$ cat src/rtl/card_dealer.sv
// Random card dealer for multi-deck shoes: one card per req/ack handshake, drawn without
// replacement. Optional statistics outputs are enabled with `define CARD_DEALER_STATS_EN.
module card_dealer #(
    parameter int          NUM_DECKS = 1,
    parameter int          NUM_SUITS = 4,
    parameter int          NUM_RANKS = 13,
    parameter int          MAX_TRIES = 8,
    parameter logic [7:0]  LFSR_SEED = 8'hA5,
    localparam int         TOTAL     = NUM_DECKS * NUM_SUITS * NUM_RANKS,
    localparam int         CL_W      = $clog2(TOTAL + 1)
) (
    input  logic            clk,
    input  logic            reset,
    input  logic            req,
    input  logic            shuffle,
    output logic            ack,
    output logic            nack,
    output logic [1:0]      card_suit,
    output logic [3:0]      card_rank,
    output logic [3:0]      card_value,
    output logic [CL_W-1:0] cards_left,
    output logic            empty,
    output logic            busy
`ifdef CARD_DEALER_STATS_EN
    ,
    output logic [7:0]      deal_cycles,
    output logic [0:0]      scanned
`endif
);

    localparam int SLOTS  = NUM_SUITS * NUM_RANKS;
    localparam int SLOT_W = (SLOTS > 1) ? $clog2(SLOTS) : 1;
    localparam int UC_W   = $clog2(NUM_DECKS + 1);
    localparam int TRY_W  = (MAX_TRIES > 1) ? $clog2(MAX_TRIES) : 1;

    localparam logic [TRY_W-1:0] TRY_LAST  = TRY_W'(MAX_TRIES - 1);
    localparam logic [UC_W-1:0]  USE_LIMIT = UC_W'(NUM_DECKS);
    localparam logic [3:0]       RANK_LAST = 4'(NUM_RANKS - 1);
    localparam logic [1:0]       SUIT_LAST = 2'(NUM_SUITS - 1);

    typedef enum logic [1:0] {
        S_IDLE,
        S_DRAW,
        S_SCAN,
        S_HOLD
    } state_t;

    state_t              state_q, state_d;
    logic [TRY_W-1:0]    try_q, try_d;
    logic [1:0]          scan_suit_q, scan_suit_d;
    logic [3:0]          scan_rank_q, scan_rank_d;
    logic [7:0]          lfsr_q, lfsr_d;
    logic [UC_W-1:0]     cnt_q [SLOTS];
    logic [UC_W-1:0]     cnt_d [SLOTS];
    logic [CL_W-1:0]     cards_left_q, cards_left_d;
    logic                ack_q, ack_d;
    logic                nack_q, nack_d;
    logic [1:0]          suit_q, suit_d;
    logic [3:0]          rank_q, rank_d;
    logic [3:0]          value_q, value_d;
`ifdef CARD_DEALER_STATS_EN
    logic [7:0]          cyc_q, cyc_d;
    logic [7:0]          deal_cycles_q, deal_cycles_d;
    logic                scanned_q, scanned_d;
`endif

    logic [SLOTS-1:0]    free_vec;
    logic [3:0]          samp_rank;
    logic [1:0]          samp_suit;
    logic                samp_ok;
    logic                scan_ok;
    logic                deal;
    logic [1:0]          deal_suit;
    logic [3:0]          deal_rank;
    logic [SLOT_W-1:0]   deal_idx;
    logic                empty_w;

    function automatic logic [SLOT_W-1:0] slot_of(input logic [1:0] s, input logic [3:0] r);
        return SLOT_W'(int'(s) * NUM_RANKS + int'(r));
    endfunction

    function automatic logic [3:0] value_of(input logic [3:0] r);
        return (r >= 4'd9) ? 4'd10 : r + 4'd1;
    endfunction

    assign empty_w   = (cards_left_q == '0);
    assign samp_rank = lfsr_q[3:0];
    assign samp_suit = lfsr_q[5:4];

    always_comb begin
        for (int i = 0; i < SLOTS; i++) begin
            free_vec[i] = (cnt_q[i] < USE_LIMIT);
        end
    end

    // The slot lookup is only meaningful once the sample is known to be in range.
    assign samp_ok = ({1'b0, samp_rank} < 5'(NUM_RANKS)) &&
                     ({1'b0, samp_suit} < 3'(NUM_SUITS)) &&
                     free_vec[slot_of(samp_suit, samp_rank)];
    assign scan_ok = free_vec[slot_of(scan_suit_q, scan_rank_q)];

    always_comb begin
        state_d      = state_q;
        try_d        = try_q;
        scan_suit_d  = scan_suit_q;
        scan_rank_d  = scan_rank_q;
        cnt_d        = cnt_q;
        cards_left_d = cards_left_q;
        ack_d        = 1'b0;
        nack_d       = 1'b0;
        suit_d       = suit_q;
        rank_d       = rank_q;
        value_d      = value_q;
        lfsr_d       = {1'b0, lfsr_q[7:1]} ^ (lfsr_q[0] ? 8'hB8 : 8'h00);
        deal         = 1'b0;
        deal_suit    = samp_suit;
        deal_rank    = samp_rank;
`ifdef CARD_DEALER_STATS_EN
        cyc_d         = cyc_q;
        deal_cycles_d = deal_cycles_q;
        scanned_d     = scanned_q;
        if ((state_q == S_DRAW || state_q == S_SCAN) && cyc_q != 8'hFF) begin
            cyc_d = cyc_q + 8'd1;
        end
`endif

        case (state_q)
            S_IDLE: begin
                if (req) begin
                    if (!empty_w) begin
                        state_d = S_DRAW;
                        try_d   = '0;
`ifdef CARD_DEALER_STATS_EN
                        cyc_d   = 8'd1;
`endif
                    end else begin
                        nack_d  = 1'b1;
                        state_d = S_HOLD;
                    end
                end
            end
            S_DRAW: begin
                if (samp_ok) begin
                    deal = 1'b1;
                end else if (try_q == TRY_LAST) begin
                    state_d     = S_SCAN;
                    scan_suit_d = '0;
                    scan_rank_d = '0;
                end else begin
                    try_d = try_q + 1'b1;
                end
            end
            S_SCAN: begin
                deal_suit = scan_suit_q;
                deal_rank = scan_rank_q;
                if (scan_ok) begin
                    deal = 1'b1;
                end else if (scan_rank_q == RANK_LAST) begin
                    if (scan_suit_q != SUIT_LAST) begin
                        scan_rank_d = '0;
                        scan_suit_d = scan_suit_q + 2'd1;
                    end
                end else begin
                    scan_rank_d = scan_rank_q + 4'd1;
                end
            end
            S_HOLD: begin
                if (!req) begin
                    state_d = S_IDLE;
                end
            end
            default: state_d = S_IDLE;
        endcase

        deal_idx = slot_of(deal_suit, deal_rank);
        if (deal) begin
            cnt_d[deal_idx] = cnt_q[deal_idx] + 1'b1;
            if (cards_left_q != '0) begin
                cards_left_d = cards_left_q - 1'b1;
            end
            ack_d   = 1'b1;
            suit_d  = deal_suit;
            rank_d  = deal_rank;
            value_d = value_of(deal_rank);
            state_d = S_HOLD;
`ifdef CARD_DEALER_STATS_EN
            deal_cycles_d = cyc_q;
            scanned_d     = (state_q == S_SCAN);
`endif
        end

        // Shuffle overrides everything above, including a deal decided this cycle.
        if (shuffle) begin
            for (int i = 0; i < SLOTS; i++) begin
                cnt_d[i] = '0;
            end
            cards_left_d = CL_W'(TOTAL);
            ack_d        = 1'b0;
            nack_d       = 1'b0;
            suit_d       = '0;
            rank_d       = '0;
            value_d      = '0;
            state_d      = req ? S_HOLD : S_IDLE;
`ifdef CARD_DEALER_STATS_EN
            deal_cycles_d = '0;
            scanned_d     = 1'b0;
`endif
        end
    end

    always_ff @(posedge clk) begin
        if (reset) begin
            state_q      <= S_IDLE;
            try_q        <= '0;
            scan_suit_q  <= '0;
            scan_rank_q  <= '0;
            lfsr_q       <= LFSR_SEED;
            // NOTE: the use-count array is ordinary flops, not RAM; it must be reset here
            // because an uncleared count would silently remove cards from a fresh shoe.
            for (int i = 0; i < SLOTS; i++) begin
                cnt_q[i] <= '0;
            end
            cards_left_q <= CL_W'(TOTAL);
            ack_q        <= 1'b0;
            nack_q       <= 1'b0;
            suit_q       <= '0;
            rank_q       <= '0;
            value_q      <= '0;
`ifdef CARD_DEALER_STATS_EN
            cyc_q         <= '0;
            deal_cycles_q <= '0;
            scanned_q     <= 1'b0;
`endif
        end else begin
            state_q      <= state_d;
            try_q        <= try_d;
            scan_suit_q  <= scan_suit_d;
            scan_rank_q  <= scan_rank_d;
            lfsr_q       <= lfsr_d;
            cnt_q        <= cnt_d;
            cards_left_q <= cards_left_d;
            ack_q        <= ack_d;
            nack_q       <= nack_d;
            suit_q       <= suit_d;
            rank_q       <= rank_d;
            value_q      <= value_d;
`ifdef CARD_DEALER_STATS_EN
            cyc_q         <= cyc_d;
            deal_cycles_q <= deal_cycles_d;
            scanned_q     <= scanned_d;
`endif
        end
    end

    assign ack        = ack_q;
    assign nack       = nack_q;
    assign card_suit  = suit_q;
    assign card_rank  = rank_q;
    assign card_value = value_q;
    assign cards_left = cards_left_q;
    assign empty      = empty_w;
    assign busy       = (state_q == S_DRAW) || (state_q == S_SCAN);
`ifdef CARD_DEALER_STATS_EN
    assign deal_cycles = deal_cycles_q;
    assign scanned     = scanned_q;
`endif

endmodule

$ cat config.mk
export PLATFORM = ihp-sg13g2
export DESIGN_NAME = card_dealer
export DESIGN_NICKNAME = d
export VERILOG_FILES = /design/src/rtl/card_dealer.sv
export SDC_FILE = /design/constraint.sdc
export NUM_CORES = 1
export LEC_CHECK = 0
export BUFFER_PORTS_ARGS = -buffer_cell sg13g2_buf_2
export CORE_ASPECT_RATIO = 1.1
export CORE_MARGIN = 25
export CORE_UTILIZATION = 60
export CTS_CLUSTER_DIAMETER = 120
export DETAILED_ROUTE_END_ITERATION = 10
export PLACE_DENSITY = 0.79
export SYNTH_ARGS = -nofsm -noshare
export SYNTH_HDL_FRONTEND = slang
export SYNTH_SLANG_ARGS = --single-unit
export TNS_END_PERCENT = 100
$ cat constraint.sdc
create_clock -name clk -period 2.6 [get_ports clk]
set_input_delay 0.13 -clock clk [delete_from_list [all_inputs] [get_ports clk]]
set_output_delay 0.13 -clock clk [all_outputs]
set_load 0.01 [all_outputs]
# --- After elaboration in Yosys (flattened, before gate mapping) ---
# Index checks and enable logic that the tools add are counted.
totals:
  reg_bits: 89
  word_cells: 217
classes:
  n_addsub: 9
  n_mul: 3
  order_cmp: 58
  reduce_logical: 16
  n_mux: 45
  n_eq_ne: 19
  n_bitwise: 4
op_table:
  columns: ["operator", "count"]
  rows:
  - ["bitwise mux 52 bit", 1]
  - ["less-than comparator 1 bit (second input constant)", 52]
  - ["two-way mux 2 bit", 14]
  - ["two-way mux 4 bit", 7]
  - ["adder 6 x 4 -> 6 bit", 3]
  - ["binary-select mux 1 bit (select 6 bit)", 3]
  - ["multiplier 2 x 4 -> 6 bit (second input constant)", 3]
  - ["inequality test 2 bit (second input constant)", 9]
  - ["inequality test 4 bit (second input constant)", 4]
  - ["AND reduction 5 bit", 3]
  - ["less-than comparator 6 x 7 -> 1 bit (second input constant)", 2]
  - ["two-way mux 3 bit", 4]
  - ["two-way mux 1 bit", 9]
  - ["adder 4 x 1 -> 4 bit (second input constant)", 2]
  - ["two-way mux 8 bit", 1]
  - ["one-hot mux 4 bit (2 select lines)", 1]
  - ["XOR 7 x 8 -> 8 bit", 1]
  - [">= comparator 7 bit (second input constant)", 1]
  - ["less-than comparator 7 x 1 -> 1 bit (second input constant)", 1]
  - ["NOT 6 -> 7 bit", 1]
  - ["demux 1 bit (select 6 bit)", 1]
  - ["logical NOT 6 bit", 1]
  - ["one-hot mux 2 bit (3 select lines)", 1]
  - ["one-hot mux 3 bit (2 select lines)", 1]
  - ["other kinds (24)", 28]

# --- Depth between registers and ports, before layout ---
# Gate-level depths: netlist of the first run.
depth:
  depth_word: 10
  ltp_mapped: 16
  ltp_nobuf: 10

# --- Worst setup path before layout of the first run ---
# OpenSTA, ideal clock, no wires.
synth_timing:
  kind: "flip-flop to flip-flop"
  start: "register lfsr_q[1]"
  end: "register value_q[0], in the netlist card_value[0]"
  required_time_ns: 2.483
  period_less_slack_ns: 1.971
  path_slack_ns: 0.629
  setup_time_ns: 0.117
  arrival_ns: 1.854
  path_stages_with_launch: 16
  cell_sequence: "dfrbpq_1 buf_8 a21oi_1 o21ai_1 xnor2_1 buf_4 mux4_1 o21ai_1 nand3_1 a221oi_1 buf_2 or2_2 buf_8 buf_16 mux2_1 and2_1"
synth_between:
  elab_chain_cells: 6
  word_cells_on_any_way: 10
  classes_between: "1 x add/sub; 2 x order compare; 6 x mux; 1 x reduce/logical"
synth_rtl:
  columns: ["item", "line_no", "source"]
  rows:
  - ["start: declaration", "52", "logic [7:0] lfsr_q, lfsr_d;"]
  - ["start signal: assignment", "239", "lfsr_q <= lfsr_d;"]
  - ["adder 6 x 4 -> 6 bit", "79", "return SLOT_W'(int'(s) * NUM_RANKS + int'(r));"]
  - ["binary-select mux 1 bit (select 6 bit)", "99", "free_vec[slot_of(samp_suit, samp_rank)];"]
  - ["two-way mux 1 bit (implied by the code)", "99", null]
  - ["logical AND 1 bit", "98", "({1'b0, samp_suit} < 3'(NUM_SUITS)) &&"]
  - ["two-way mux 1 bit", "143", "if (samp_ok) begin"]
  - ["one-hot mux 1 bit (2 select lines)", "127", "case (state_q)"]
  - ["end signal: assignment", "246", "value_q <= value_d;"]
  - ["end: declaration", "60", "logic [3:0] value_q, value_d;"]
# Several ways; a longest one is shown, not always the timed one. The select of a mux whose other input is x is not followed.
# A chain may end at the register's enable or synchronous reset.

# --- Final worst setup path of the first run ---
layout_timing:
  start: "register lfsr_q[1]"
  end: "register value_q[1], in the netlist card_value[1]"
# Same word-level chain as after synthesis.

==> results of run 1 <==
## flip-flops by register name, summed over array words and instances, names as in the netlist
register and flops:
cnt_q 52, cards_left 6, card_suit 2, scan_suit_q 2, ack 1, card_value 4, lfsr_q 8, try_q 3
scan_rank_q 4, state_q 2, card_rank 4, nack 1
## worst max path at each step
stage,end,slack [ps],cells past startpoint,from
4_1_cts,card_value[1],180,11,lfsr_q[0]
6_report,card_value[1],210,15,lfsr_q[1]
2_1_floorplan,card_value[0],630,15,lfsr_q[1]
3_5_place_dp,card_value[1],200,11,lfsr_q[0]
5_1_grt,card_rank[3],-9,15,lfsr_q[1]
3_3_place_gp,card_suit[0],270,12,lfsr_q[1]
## power by group through the flow
stage / Combinational, W / Sequential (W) / Clock, W
finish: 0.000635 / 0.00191 / 0.00138
global route: 0.000693 / 0.00191 / 0.00145
CTS: 0.000600 / 0.00191 / 0.00139
detailed placement: 0.000597 / 0.00192 / 0
global placement: 0.000581 / 0.00192 / 0
floorplan: 0.000515 / 0.00191 / 0
## routing by layer
metal   part of all wire (%)  wire length [um]  vias up  track usage [%]
Metal4                   7.9              1825        0           0.8320
Metal3                    41              9438      263            13.06
Metal5                     0                 0        -                0
Metal2                    51             11860     2679            23.83
Metal1                     -                 -     2951                -
## metrics by stage
step	power, W	worst slack [ps]	std cells	utilization, %	hold WS (ps)
floorplan	0.002430	629.2	867	-	246.4
global placement	0.002503	270.5	889	65.33	255.2
detailed placement	0.002520	201.1	889	65.33	258.0
CTS	0.003901	180.8	913	69.64	13.02
global route	0.004054	-9.336	921	70.24	27.39
finish	0.003917	207.2	921	70.24	27.43
## cell type report
| cell class | count | share of cell area (%) |
|---|---|---|
| clock buffer | 17 | 5.842 |
| clock inverter | 7 | 0.2971 |
| tie | 89 | 5.036 |
| inverter | 32 | 1.372 |
| sequential | 89 | 33.99 |
| timing repair buffer | 105 | 6.889 |
| multi-input combinational | 582 | 46.57 |
## Yosys cell counts (2+ instances only)
cell	instances
a21o_1	12
o21ai_1	39
nand2_1	32
nand4_1	3
mux2_2	2
xnor2_1	15
nand2b_1	19
nand3b_1	9
xor2_1	2
and4_1	3
nor2b_1	20
buf_8	10
nor2_2	2
or4_1	3
nor2_1	157
a22oi_1	25
and2_1	18
or2_1	9
nand3_1	18
dfrbpq_1	89
nor4_1	2
mux2_1	17
buf_2	21
a221oi_1	13
mux4_1	18
inv_1	31
buf_4	4
nor3_1	36
buf_1	39
a21oi_1	105
## kinds of logic (layout without fill, tap and decap cells)
kind of cell           after synthesis  count (layout)
AO/OA/AOI/OAI                      194             194
XOR/XNOR                            17              17
buffers and inverters              107             161
flip-flops                          89              89
multiplexers                        37              37
other                                1              89
AND/OR/NAND/NOR                    334             334
## worst register-to-register path, stage delays in order, from the launching register on
cell and delay, ps:
dfrbpq_1 210, buf_1 180, buf_1 160, nand2_1 110, nand2_1 60, a221oi_1 80, buf_2 120, nand2_2 80
mux4_1 260, o21ai_1 130, a221oi_1 120, buf_1 180, nor2_2 180, buf_1 200, nor2_1 70, nor3_1 130
==> summary.md, run 1 <==
| Metric | Value |
|---|---|
| Outcome | `finished, violations left` |
| Violated checks | `fanout limit` |
| Min-Delay Path Class | `in2reg` |
| Antenna violations before repair | `0` |
| Xor-xnor portion of the synthesized cell area | `under 10%` |
| Vias per inst | `6.398` |
| Worst slew pin tran | `approximately 480 ps` |
| Compound-cell area share of the yosys netlist | `16.94%` |
| Comb pwr share | `between 10% and 20%` |
| DR WL/cell | `about 25 um` |
| CP required | `roughly 2700 ps` |
| Tap Cells | `0` |
| Family with the most delay on the worst path | `buffers and inverters` |
| Tmin final | `2393 ps` |
| Max-cap violations | `0` |
| P_int | `around 0.0031 W` |
| Pins Over Slew Limit | `0` |
| Core area | `18260 um^2` |
| Final number of hold-violating endpoints | `0` |
| Postcts setup bufs | `0` |
| CP bufs+invs | `5` |
| Num CTS Buffers | `17` |
| R2R Setup Slk | `~210 ps` |
| Psw | `0.0008396 W` |
| Post-synth top area share | `between 30 and 40%` |
| Register share of total power | `around 49%` |
| First-pass GRT wire length | `36960 um` |
| Critical path class | `reg2reg` |
| Most frequent cells in the layout | `157 x nor2_1, 105 x a21oi_1, 89 x dfrbpq_1, 89 x tiehi, 70 x buf_1` |
| Post-synthesis simple-gate area fraction | `24.47%` |
| Clk pwr share | `35.1%` |
| Reg clk slew, reported paths | `about 30 ps` |
| Fin Setup TNS | `0 ps` |
| Number of global-route vias before repair | `5734` |
| Overall routing resource usage | `9.054%` |
| Top FF cell, synth | `dfrbpq_1` |
| GPL Wtd Cong | `0.5176` |
| Peak supply drop | `around 0.0032 V` |
| Worst Clk Skew | `14.45 ps` |
| FF+latch area | `around 4400 um^2` |
| R2r startpoint | `lfsr_q[1]` |
| Clk Latency, worst-skew pair | `approximately 300 ps` |
| Final HPWL DP | `roughly 18000 um` |
| Leakage | `between 400 and 500 nW` |
| Filler cell count | `around 840` |
| Sequential element share of the synthesized area | `38.49%` |
| CP dominant cell by count | `buf_1` |
| Full die area | `35140 um^2` |
| H-tree depth | `4` |
| FF+latch count, synth | `89` |
| P&R area growth vs syn | `13.21%` |
| DRT iter0 DRCs | `~530` |
| Synth Instances | `about 780` |
| Arr. time, crit path | `approximately 2500 ps` |
| Share of layout cells above drive strength 1 | `between 6 and 7%` |
| Mux cell area share after synthesis | `under 10%` |
| Clock sinks | `89` |
| Rel. slew slack | `80.92%` |
| Worst path cell trace | `buf_1, buf_1, nand2_1, nand2_1, a221oi_1, buf_2, nand2_2, mux4_1, o21ai_1, a221oi_1, buf_1, nor2_2, buf_1, nor2_1, nor3_1` |
| Cts-stage hold buffer count | `0` |
| Critical path's largest stage delay | `260 ps` |
| Ant diodes | `0` |
| Synth warnings | `1` |
| Max-fanout violation count | `1` |
| Multi-input logic area | `5973 um^2` |
| Ranking of synthesized cells by area | `dfrbpq_1 38%, nor2_1 10%, a21oi_1 8.4%` |
| Max stage delay cell, worst path | `mux4_1` |
| Die X | `approximately 180 um` |
| FP Rows | `37` |
| Switching share of total power | `a little over a fifth` |
| Cell Pwr Density | `just over 300 nW/um^2` |
| Clock Path Buffers | `2` |
| Post-DRT Antenna Nets | `0` |
| Drt drc | `0` |
| Peak Freq | `about 0.42 GHz` |
| Grt ovf | `0` |
| Synth unique cells | `36` |
| PortBufs | `23` |
| Die height | `194.1 um` |
| Worst setup EP type | `flop` |
| # setup viols final | `0` |
| Synth Cell Area | `11330 um^2` |
| Cell Area, Placed | `roughly 12000 um^2` |
| Ports | `24` |
| Worst setup SP type | `flop` |
| Drt total wl | `23120 um` |
| Mean Syn Cell Area | `~15 um^2` |
| Largest family of logic cells by synthesized area | `simple AND/OR/NAND/NOR gates` |
| Final worst path period share | `92.03%` |
| Area leader, netlist | `dfrbpq_1` |
| CTS resizes | `0` |
| Hold_sp | `reset` |
| FF-to-FF path depth | `15` |
| Cell area after layout | `between 10000 and 15000 um^2` |
| TritonRoute pass-1 iters | `8` |
| WHS Endpoint | `try_q[0]` |
| Max Fanout on Critical Path | `8` |
| Routed via count | `~6k` |
| Largest net degree at the start of global routing | `17` |
| Starting Density | `~62%` |
| Worst Hold Depth | `2` |
| Final Net Count | `920` |
| Commonest non-fill, non-tap cell in the layout | `nor2_1` |
| Root Buffer | `buf_8` |
| Reg-to-reg endpoint | `card_value[1]` |
| TritonCTS clock tree | `built` |
(Power assumes the default switching activity.)
==> run 2, diff against run 1 <==
--- a/config.mk
+++ b/config.mk
@@ -11,7 +11,7 @@
 export CORE_UTILIZATION = 60
 export CTS_CLUSTER_DIAMETER = 120
 export DETAILED_ROUTE_END_ITERATION = 10
-export PLACE_DENSITY = 0.79
+export PLACE_DENSITY_LB_ADDON = 0.2
 export SYNTH_ARGS = -nofsm -noshare
 export SYNTH_HDL_FRONTEND = slang
 export SYNTH_SLANG_ARGS = --single-unit
==> summary.md, run 2 (synthesis gave the netlist of run 1 again) <==
| Metric | Value |
|---|---|
| Outcome | `finished, violations left (unchanged)` |
| Violated checks | `fanout limit (unchanged)` |
| Worst setup EP type | `flop (unchanged)` |
| Final HPWL DP | `17680 um (was 18040 um)` |
| Core area | `18260 um^2 (unchanged)` |
| Worst setup SP type | `flop (unchanged)` |
| Num CTS Buffers | `17 (unchanged)` |
| DR WL/cell | `24.71 um (was 25.11 um)` |
| Share of layout cells above drive strength 1 | `5.773% (was 6.406%)` |
| WHS | `77.63 ps (was 27.43 ps)` |
| Antenna violations before repair | `0 (unchanged)` |
| Routed via count | `5864 (was 5893)` |
| Peak Freq | `0.4080 GHz (was 0.4179 GHz)` |
| CP required | `2770 ps (was 2740 ps)` |
| Peak supply drop | `0.005029 V (was 0.003239 V)` |
| Inst Count DP | `891 (was 889)` |
| GPL Wtd Cong | `0.4749 (was 0.5176)` |
| Vias per inst | `6.388 (was 6.398)` |
| Leakage | `404.7 nW (was 415.5 nW)` |
| Pwr Total | `0.003884 W (was 0.003917 W)` |
| FP Rows | `37 (unchanged)` |
| Die height | `194.1 um (unchanged)` |
| # setup viols final | `0 (unchanged)` |
| H-tree depth | `4 (unchanged)` |
| Die X | `181.0 um (unchanged)` |
| Final worst path period share | `94.26% (was 92.03%)` |
| Most frequent cells in the layout | `157 x nor2_1, 105 x a21oi_1, 89 x dfrbpq_1, 89 x tiehi, 72 x buf_1 (was 157 x nor2_1, 105 x a21oi_1, 89 x dfrbpq_1, 89 x tiehi, 70 x buf_1)` |
| Clock Path Buffers | `2 (unchanged)` |
| Setup crit start | `lfsr_q[1] (unchanged)` |
| Ant diodes | `0 (unchanged)` |
| Setup slack after layout | `149.2 ps (was 207.2 ps)` |
| Max-cap violations | `0 (unchanged)` |
| Full die area | `35140 um^2 (unchanged)` |
| RSZ-0062 raised after global routing | `no` |
| DRT iter0 DRCs | `454 (was 525)` |
| Hold_sp | `shuffle (was reset)` |
| First-pass GRT wire length | `36120 um (was 36960 um)` |
| Largest net degree at the start of global routing | `17 (unchanged)` |
| Reg with most FFs | `cnt_q (unchanged)` |
| Commonest non-fill, non-tap cell in the layout | `nor2_1 (unchanged)` |
| Drt total wl | `22680 um (was 23120 um)` |
| Cell Pwr Density | `304.8 nW/um^2 (was 305.4 nW/um^2)` |
| Grt ovf | `0 (unchanged)` |
| Rel. slew slack | `80.29% (was 80.92%)` |
| Worst Clk Skew | `8.335 ps (was 14.45 ps)` |
| Reg clk slew, reported paths | `30 ps (about the same)` |
| Max Fanout on Critical Path | `8 (unchanged)` |
| Starting Density | `62.04% (unchanged)` |
| Overall routing resource usage | `8.788% (was 9.054%)` |
| Cell Count, Final, Fillers Out | `918 (was 921)` |
| Post-place setup slack | `186.6 ps (was 201.1 ps)` |
| Max FFs per register | `52 (unchanged)` |
| P&R area growth vs syn | `12.49% (was 13.21%)` |
| Max-fanout violation count | `1 (unchanged)` |
| Final number of hold-violating endpoints | `0 (unchanged)` |
| R2r startpoint | `lfsr_q[1] (unchanged)` |
| Root Buffer | `buf_8 (unchanged)` |
| Ports | `24 (unchanged)` |
| CTS resizes | `0 (unchanged)` |
| Clock sinks | `89 (unchanged)` |
| Filler cell count | `907 (was 838)` |
| Tap Cells | `0 (unchanged)` |
| TritonRoute pass-1 iters | `5 (was 8)` |
| Arr. time, crit path | `2620 ps (was 2540 ps)` |
| Number of global-route vias before repair | `5602 (was 5734)` |
| Post-DRT Antenna Nets | `0 (unchanged)` |
| Min-Delay Path Class | `in2reg (unchanged)` |
| Tmin final | `2451 ps (was 2393 ps)` |
| Worst slew pin tran | `494.3 ps (was 478.4 ps)` |
| Critical path class | `reg2reg (unchanged)` |
| PortBufs | `23 (unchanged)` |
| Final Net Count | `917 (was 920)` |
| Clk Latency, worst-skew pair | `300 ps (about the same)` |
| TritonCTS clock tree | `built (unchanged)` |
| Pins Over Slew Limit | `0 (unchanged)` |
| Drt drc | `0 (unchanged)` |
| Fin Setup TNS | `0 ps (unchanged)` |
[run 2: repair_timing]
item                                    CTS  global route
hold buffers                              1             0
setup buffers                             0             2
endpoints found under the setup margin    0             5
hold endpoints to repair                  1             0
[run 2: metrics by stage]
step                      instance area [um^2]  utilization [%]
final                                    12740            69.79
after global routing                     12740            69.79
after CTS                                12730            69.70
after detailed placement                 11920            65.30
after global placement                   11920            65.30
after floorplan                          11970                -
[run 2: final cells by class]
cell class / count / area (um^2) / area share [%]
timing repair buffer: 102 / 802.0 / 6.293
tie: 89 / 645.9 / 5.068
sequential: 89 / 4360 / 34.21
inverter: 32 / 176.0 / 1.381
clock buffer: 17 / 749.3 / 5.880
clock inverter: 7 / 38.10 / 0.2990
multi-input combinational: 582 / 5973 / 46.87
[run 2: path summary, 6_finish.rpt]
path | end | slack (ps) | cells after the start
max | cnt_q[13] | 150 | 13
min | state_q[0] | 80 | 3
max reg2reg | cnt_q[13] | 150 | 13
min reg2reg | lfsr_q[6] | 270 | 1
[run 2: per-layer routing]
layer / global-route usage (%) / vias up / wire, um
Metal1: - / 2946 / -
Metal2: 23.70 / 2648 / 11830
Metal3: 12.75 / 265 / 9360
Metal4: 0.1430 / 5 / 1419
Metal5: 0 / - / 69
[run 2: worst max-delay path, cell delays in order, from the launching register on]
cell	delay [ps]
dfrbpq_1	220
buf_1	150
nor2_2	70
and4_1	110
a221oi_1	250
nand2_2	190
mux4_1	280
o21ai_1	70
a221oi_1	220
or2_2	180
buf_1	180
buf_1	200
a21oi_1	120
nor2_1	70
[run 2: power breakdown]
part / switching [W] / total, W / internal [W]
logic: 0.000370 / 0.000611 / 0.000240
registers: 0.0000204 / 0.00191 / 0.00189
clock network: 0.000438 / 0.00137 / 0.000928
total: 0.000829 / 0.00388 / 0.00305
==> run 3, diff against run 2 <==
==> constraint.sdc (replaced) <==
create_clock -name clk -period 2.6 [get_ports clk]
set_input_delay 0.26 -clock clk [delete_from_list [all_inputs] [get_ports clk]]
set_output_delay 0.26 -clock clk [all_outputs]
set_load 0.01 [all_outputs]
==> summary.md, run 3 (synthesis gave the netlist of run 1 again) <==
| Metric | Value |
|---|---|
| P&R area growth vs syn | `12.35% (was 12.49%)` |
| Max stage delay cell, worst path | `mux4_1 (unchanged)` |
| Most frequent cells in the layout | `157 x nor2_1, 105 x a21oi_1, 89 x dfrbpq_1, 89 x tiehi, 72 x buf_1 (unchanged)` |
| PortBufs | `23 (unchanged)` |
| Full die area | `35140 um^2 (unchanged)` |
| Die X | `181.0 um (unchanged)` |
| Ant diodes | `0 (unchanged)` |
| # setup viols final | `0 (unchanged)` |
| Min-Delay Path Class | `in2reg (unchanged)` |
| Vias per inst | `6.348 (was 6.388)` |
| Max-cap violations | `0 (unchanged)` |
| R2R Setup Slk | `180 ps (was 150 ps)` |
| Worst Clk Skew | `8.836 ps (was 8.335 ps)` |
| Share of layout cells above drive strength 1 | `5.780% (was 5.773%)` |
| TritonRoute pass-1 iters | `5 (unchanged)` |
| Tmin final | `2424 ps (was 2451 ps)` |
| Final worst path period share | `93.25% (was 94.26%)` |
| Grt ovf | `0 (unchanged)` |
| DR WL Metal3 | `9376 um (was 9360 um)` |
| CP dominant cell by count | `buf_1 (unchanged)` |
| Cell Count, Final, Fillers Out | `917 (was 918)` |
| CP required | `2770 ps (about the same)` |
| First-pass GRT wire length | `36120 um (about the same)` |
| Largest net degree at the start of global routing | `17 (unchanged)` |
| Worst path cell trace | `buf_1, nor2_2, and4_1, a221oi_1, nand2_2, mux4_1, o21ai_1, a221oi_1, or2_2, buf_1, buf_1, a21oi_1, nor2_1 (unchanged)` |
| DR WL/cell | `24.77 um (was 24.71 um)` |
| WL Metal2 | `12010 um (was 11830 um)` |
| Hold_sp | `reset (was shuffle)` |
| Peak supply drop | `0.005076 V (was 0.005029 V)` |
| Num CTS Buffers | `17 (unchanged)` |
| Filler cell count | `910 (was 907)` |
| Arr. time, crit path | `2590 ps (was 2620 ps)` |
| Core area | `18260 um^2 (unchanged)` |
| Final number of hold-violating endpoints | `0 (unchanged)` |
| GPL Wtd Cong | `0.4749 (unchanged)` |
| Clock Path Buffers | `2 (unchanged)` |
| Register share of total power | `49.0% (was 49.1%)` |
| Post-place setup slack | `186.6 ps (unchanged)` |
| R2r startpoint | `lfsr_q[1] (unchanged)` |
| Cts-stage hold buffer count | `0 (was 1)` |
| Reg clk slew, reported paths | `30 ps (about the same)` |
| Clock sinks | `89 (unchanged)` |
| Switching share of total power | `21.47% (was 21.34%)` |
| Overall routing resource usage | `8.786% (was 8.788%)` |
| Clk pwr share | `35.4% (was 35.2%)` |
| Critical path's largest stage delay | `280 ps (about the same)` |
| Metal4 Wirelength | `1254 um (was 1419 um)` |
| Rel. slew slack | `81.95% (was 80.29%)` |
| CP bufs+invs | `3 (unchanged)` |
| Critical path class | `reg2reg (unchanged)` |
| Pins Over Slew Limit | `0 (unchanged)` |
| DR top layer | `Metal5 (unchanged)` |
| Cell Pwr Density | `305.6 nW/um^2 (was 304.8 nW/um^2)` |
| Peak Freq | `0.4125 GHz (was 0.4080 GHz)` |
| Inst Count DP | `891 (unchanged)` |
| Fin Setup TNS | `0 ps (unchanged)` |
| WHS Endpoint | `scan_rank_q[1] (was state_q[0])` |
| Worst Hold Depth | `2 (was 3)` |
| FF-to-FF path depth | `13 (unchanged)` |
| Drt drc | `0 (unchanged)` |
| Reg-to-reg endpoint | `cnt_q[13] (unchanged)` |
| Number of global-route vias before repair | `5598 (was 5602)` |
| Routed via count | `5821 (was 5864)` |
| Reg with most FFs | `cnt_q (unchanged)` |
| Tap Cells | `0 (unchanged)` |
| Max-fanout violation count | `1 (unchanged)` |
| Psw | `0.0008352 W (was 0.0008290 W)` |
| RSZ-0062 raised after global routing | `no (unchanged)` |
| Die height | `194.1 um (unchanged)` |
| Setup slack after layout | `175.6 ps (was 149.2 ps)` |
| Antenna violations before repair | `0 (unchanged)` |
| Leakage | `405.1 nW (was 404.7 nW)` |
| Violated checks | `fanout limit (unchanged)` |
| Worst setup SP type | `flop (unchanged)` |
| Root Buffer | `buf_8 (unchanged)` |
| Pwr Total | `0.003890 W (was 0.003884 W)` |
| DRT iter0 DRCs | `469 (was 454)` |
| Drt total wl | `22710 um (was 22680 um)` |
| Post-DRT Antenna Nets | `0 (unchanged)` |
| Final HPWL DP | `17680 um (unchanged)` |
| Max FFs per register | `52 (unchanged)` |
| TritonCTS clock tree | `built (unchanged)` |
| H-tree depth | `4 (unchanged)` |
| Family with the most delay on the worst path | `compound AO/OA/AOI/OAI gates (unchanged)` |
| Max Fanout on Critical Path | `8 (unchanged)` |
| Comb pwr share | `15.6% (was 15.7%)` |
| Starting Density | `62.04% (unchanged)` |
| P_int | `0.003054 W (was 0.003055 W)` |
| Clk Latency, worst-skew pair | `300 ps (about the same)` |
| Commonest non-fill, non-tap cell in the layout | `nor2_1 (unchanged)` |
| Ports | `24 (unchanged)` |
| Worst slew pin tran | `452.5 ps (was 494.3 ps)` |
| FP Rows | `37 (unchanged)` |
| Worst setup EP type | `flop (unchanged)` |
| Final Net Count | `916 (was 917)` |
| Outcome | `finished, violations left (unchanged)` |
-- run 3: changes by cell type in the layout (fill, tap and decap cells not counted), sizes merged --
cell | previous run | this run
dlygate4sd3 | 1 | 0
-- run 3: worst max-delay path by stage --
stage,depth (start not counted),end,slack [ps],startpoint
floorplan,15,card_value[0],630,lfsr_q[1]
global placement,13,cnt_q[33],270,lfsr_q[1]
detailed placement,13,cnt_q[13],190,lfsr_q[5]
CTS,13,cnt_q[13],150,lfsr_q[5]
global route,14,cnt_q[15],4,lfsr_q[0]
finish,13,cnt_q[13],180,lfsr_q[1]
-- run 3: stage by stage --
step,instance area (um^2),hold slack [ps],util (%)
floorplan,11970,246.4,-
detailed placement,11920,261.1,65.30
global placement,11920,255.2,65.30
finish,12730,153.0,69.70
global route,12730,123.8,69.70
CTS,12710,127.9,69.61
-- run 3: power by group through the flow --
stage | logic (W) | registers, W | clock network (W)
2_1_floorplan | 0.000515 | 0.00191 | 0
3_3_place_gp | 0.000575 | 0.00192 | 0
3_5_place_dp | 0.000590 | 0.00192 | 0
4_1_cts | 0.000594 | 0.00191 | 0.00139
5_1_grt | 0.000663 | 0.00191 | 0.00144
6_report | 0.000608 | 0.00191 | 0.00138
-- run 3: final cells by class --
class / instances / area (um^2) / area share [%]
tie: 89 / 645.9 / 5.075
sequential: 89 / 4360 / 34.26
clock inverter: 7 / 38.10 / 0.2994
inverter: 32 / 176.0 / 1.383
timing repair buffer: 101 / 785.6 / 6.172
clock buffer: 17 / 749.3 / 5.887
multi-input combinational: 582 / 5973 / 46.93
-- run 3: routing by layer --
metal	track usage, %	vias up
Metal1	-	2944
Metal2	23.70	2631
Metal3	12.74	236
Metal4	0.1430	10
Metal5	0	-
-- run 3: timing repair --
action                                  in CTS  in global routing
endpoints found under the setup margin       0                  5
setup buffers                                0                  2
endpoints found under the hold margin        0                  0
gates resized for setup                      0                  0
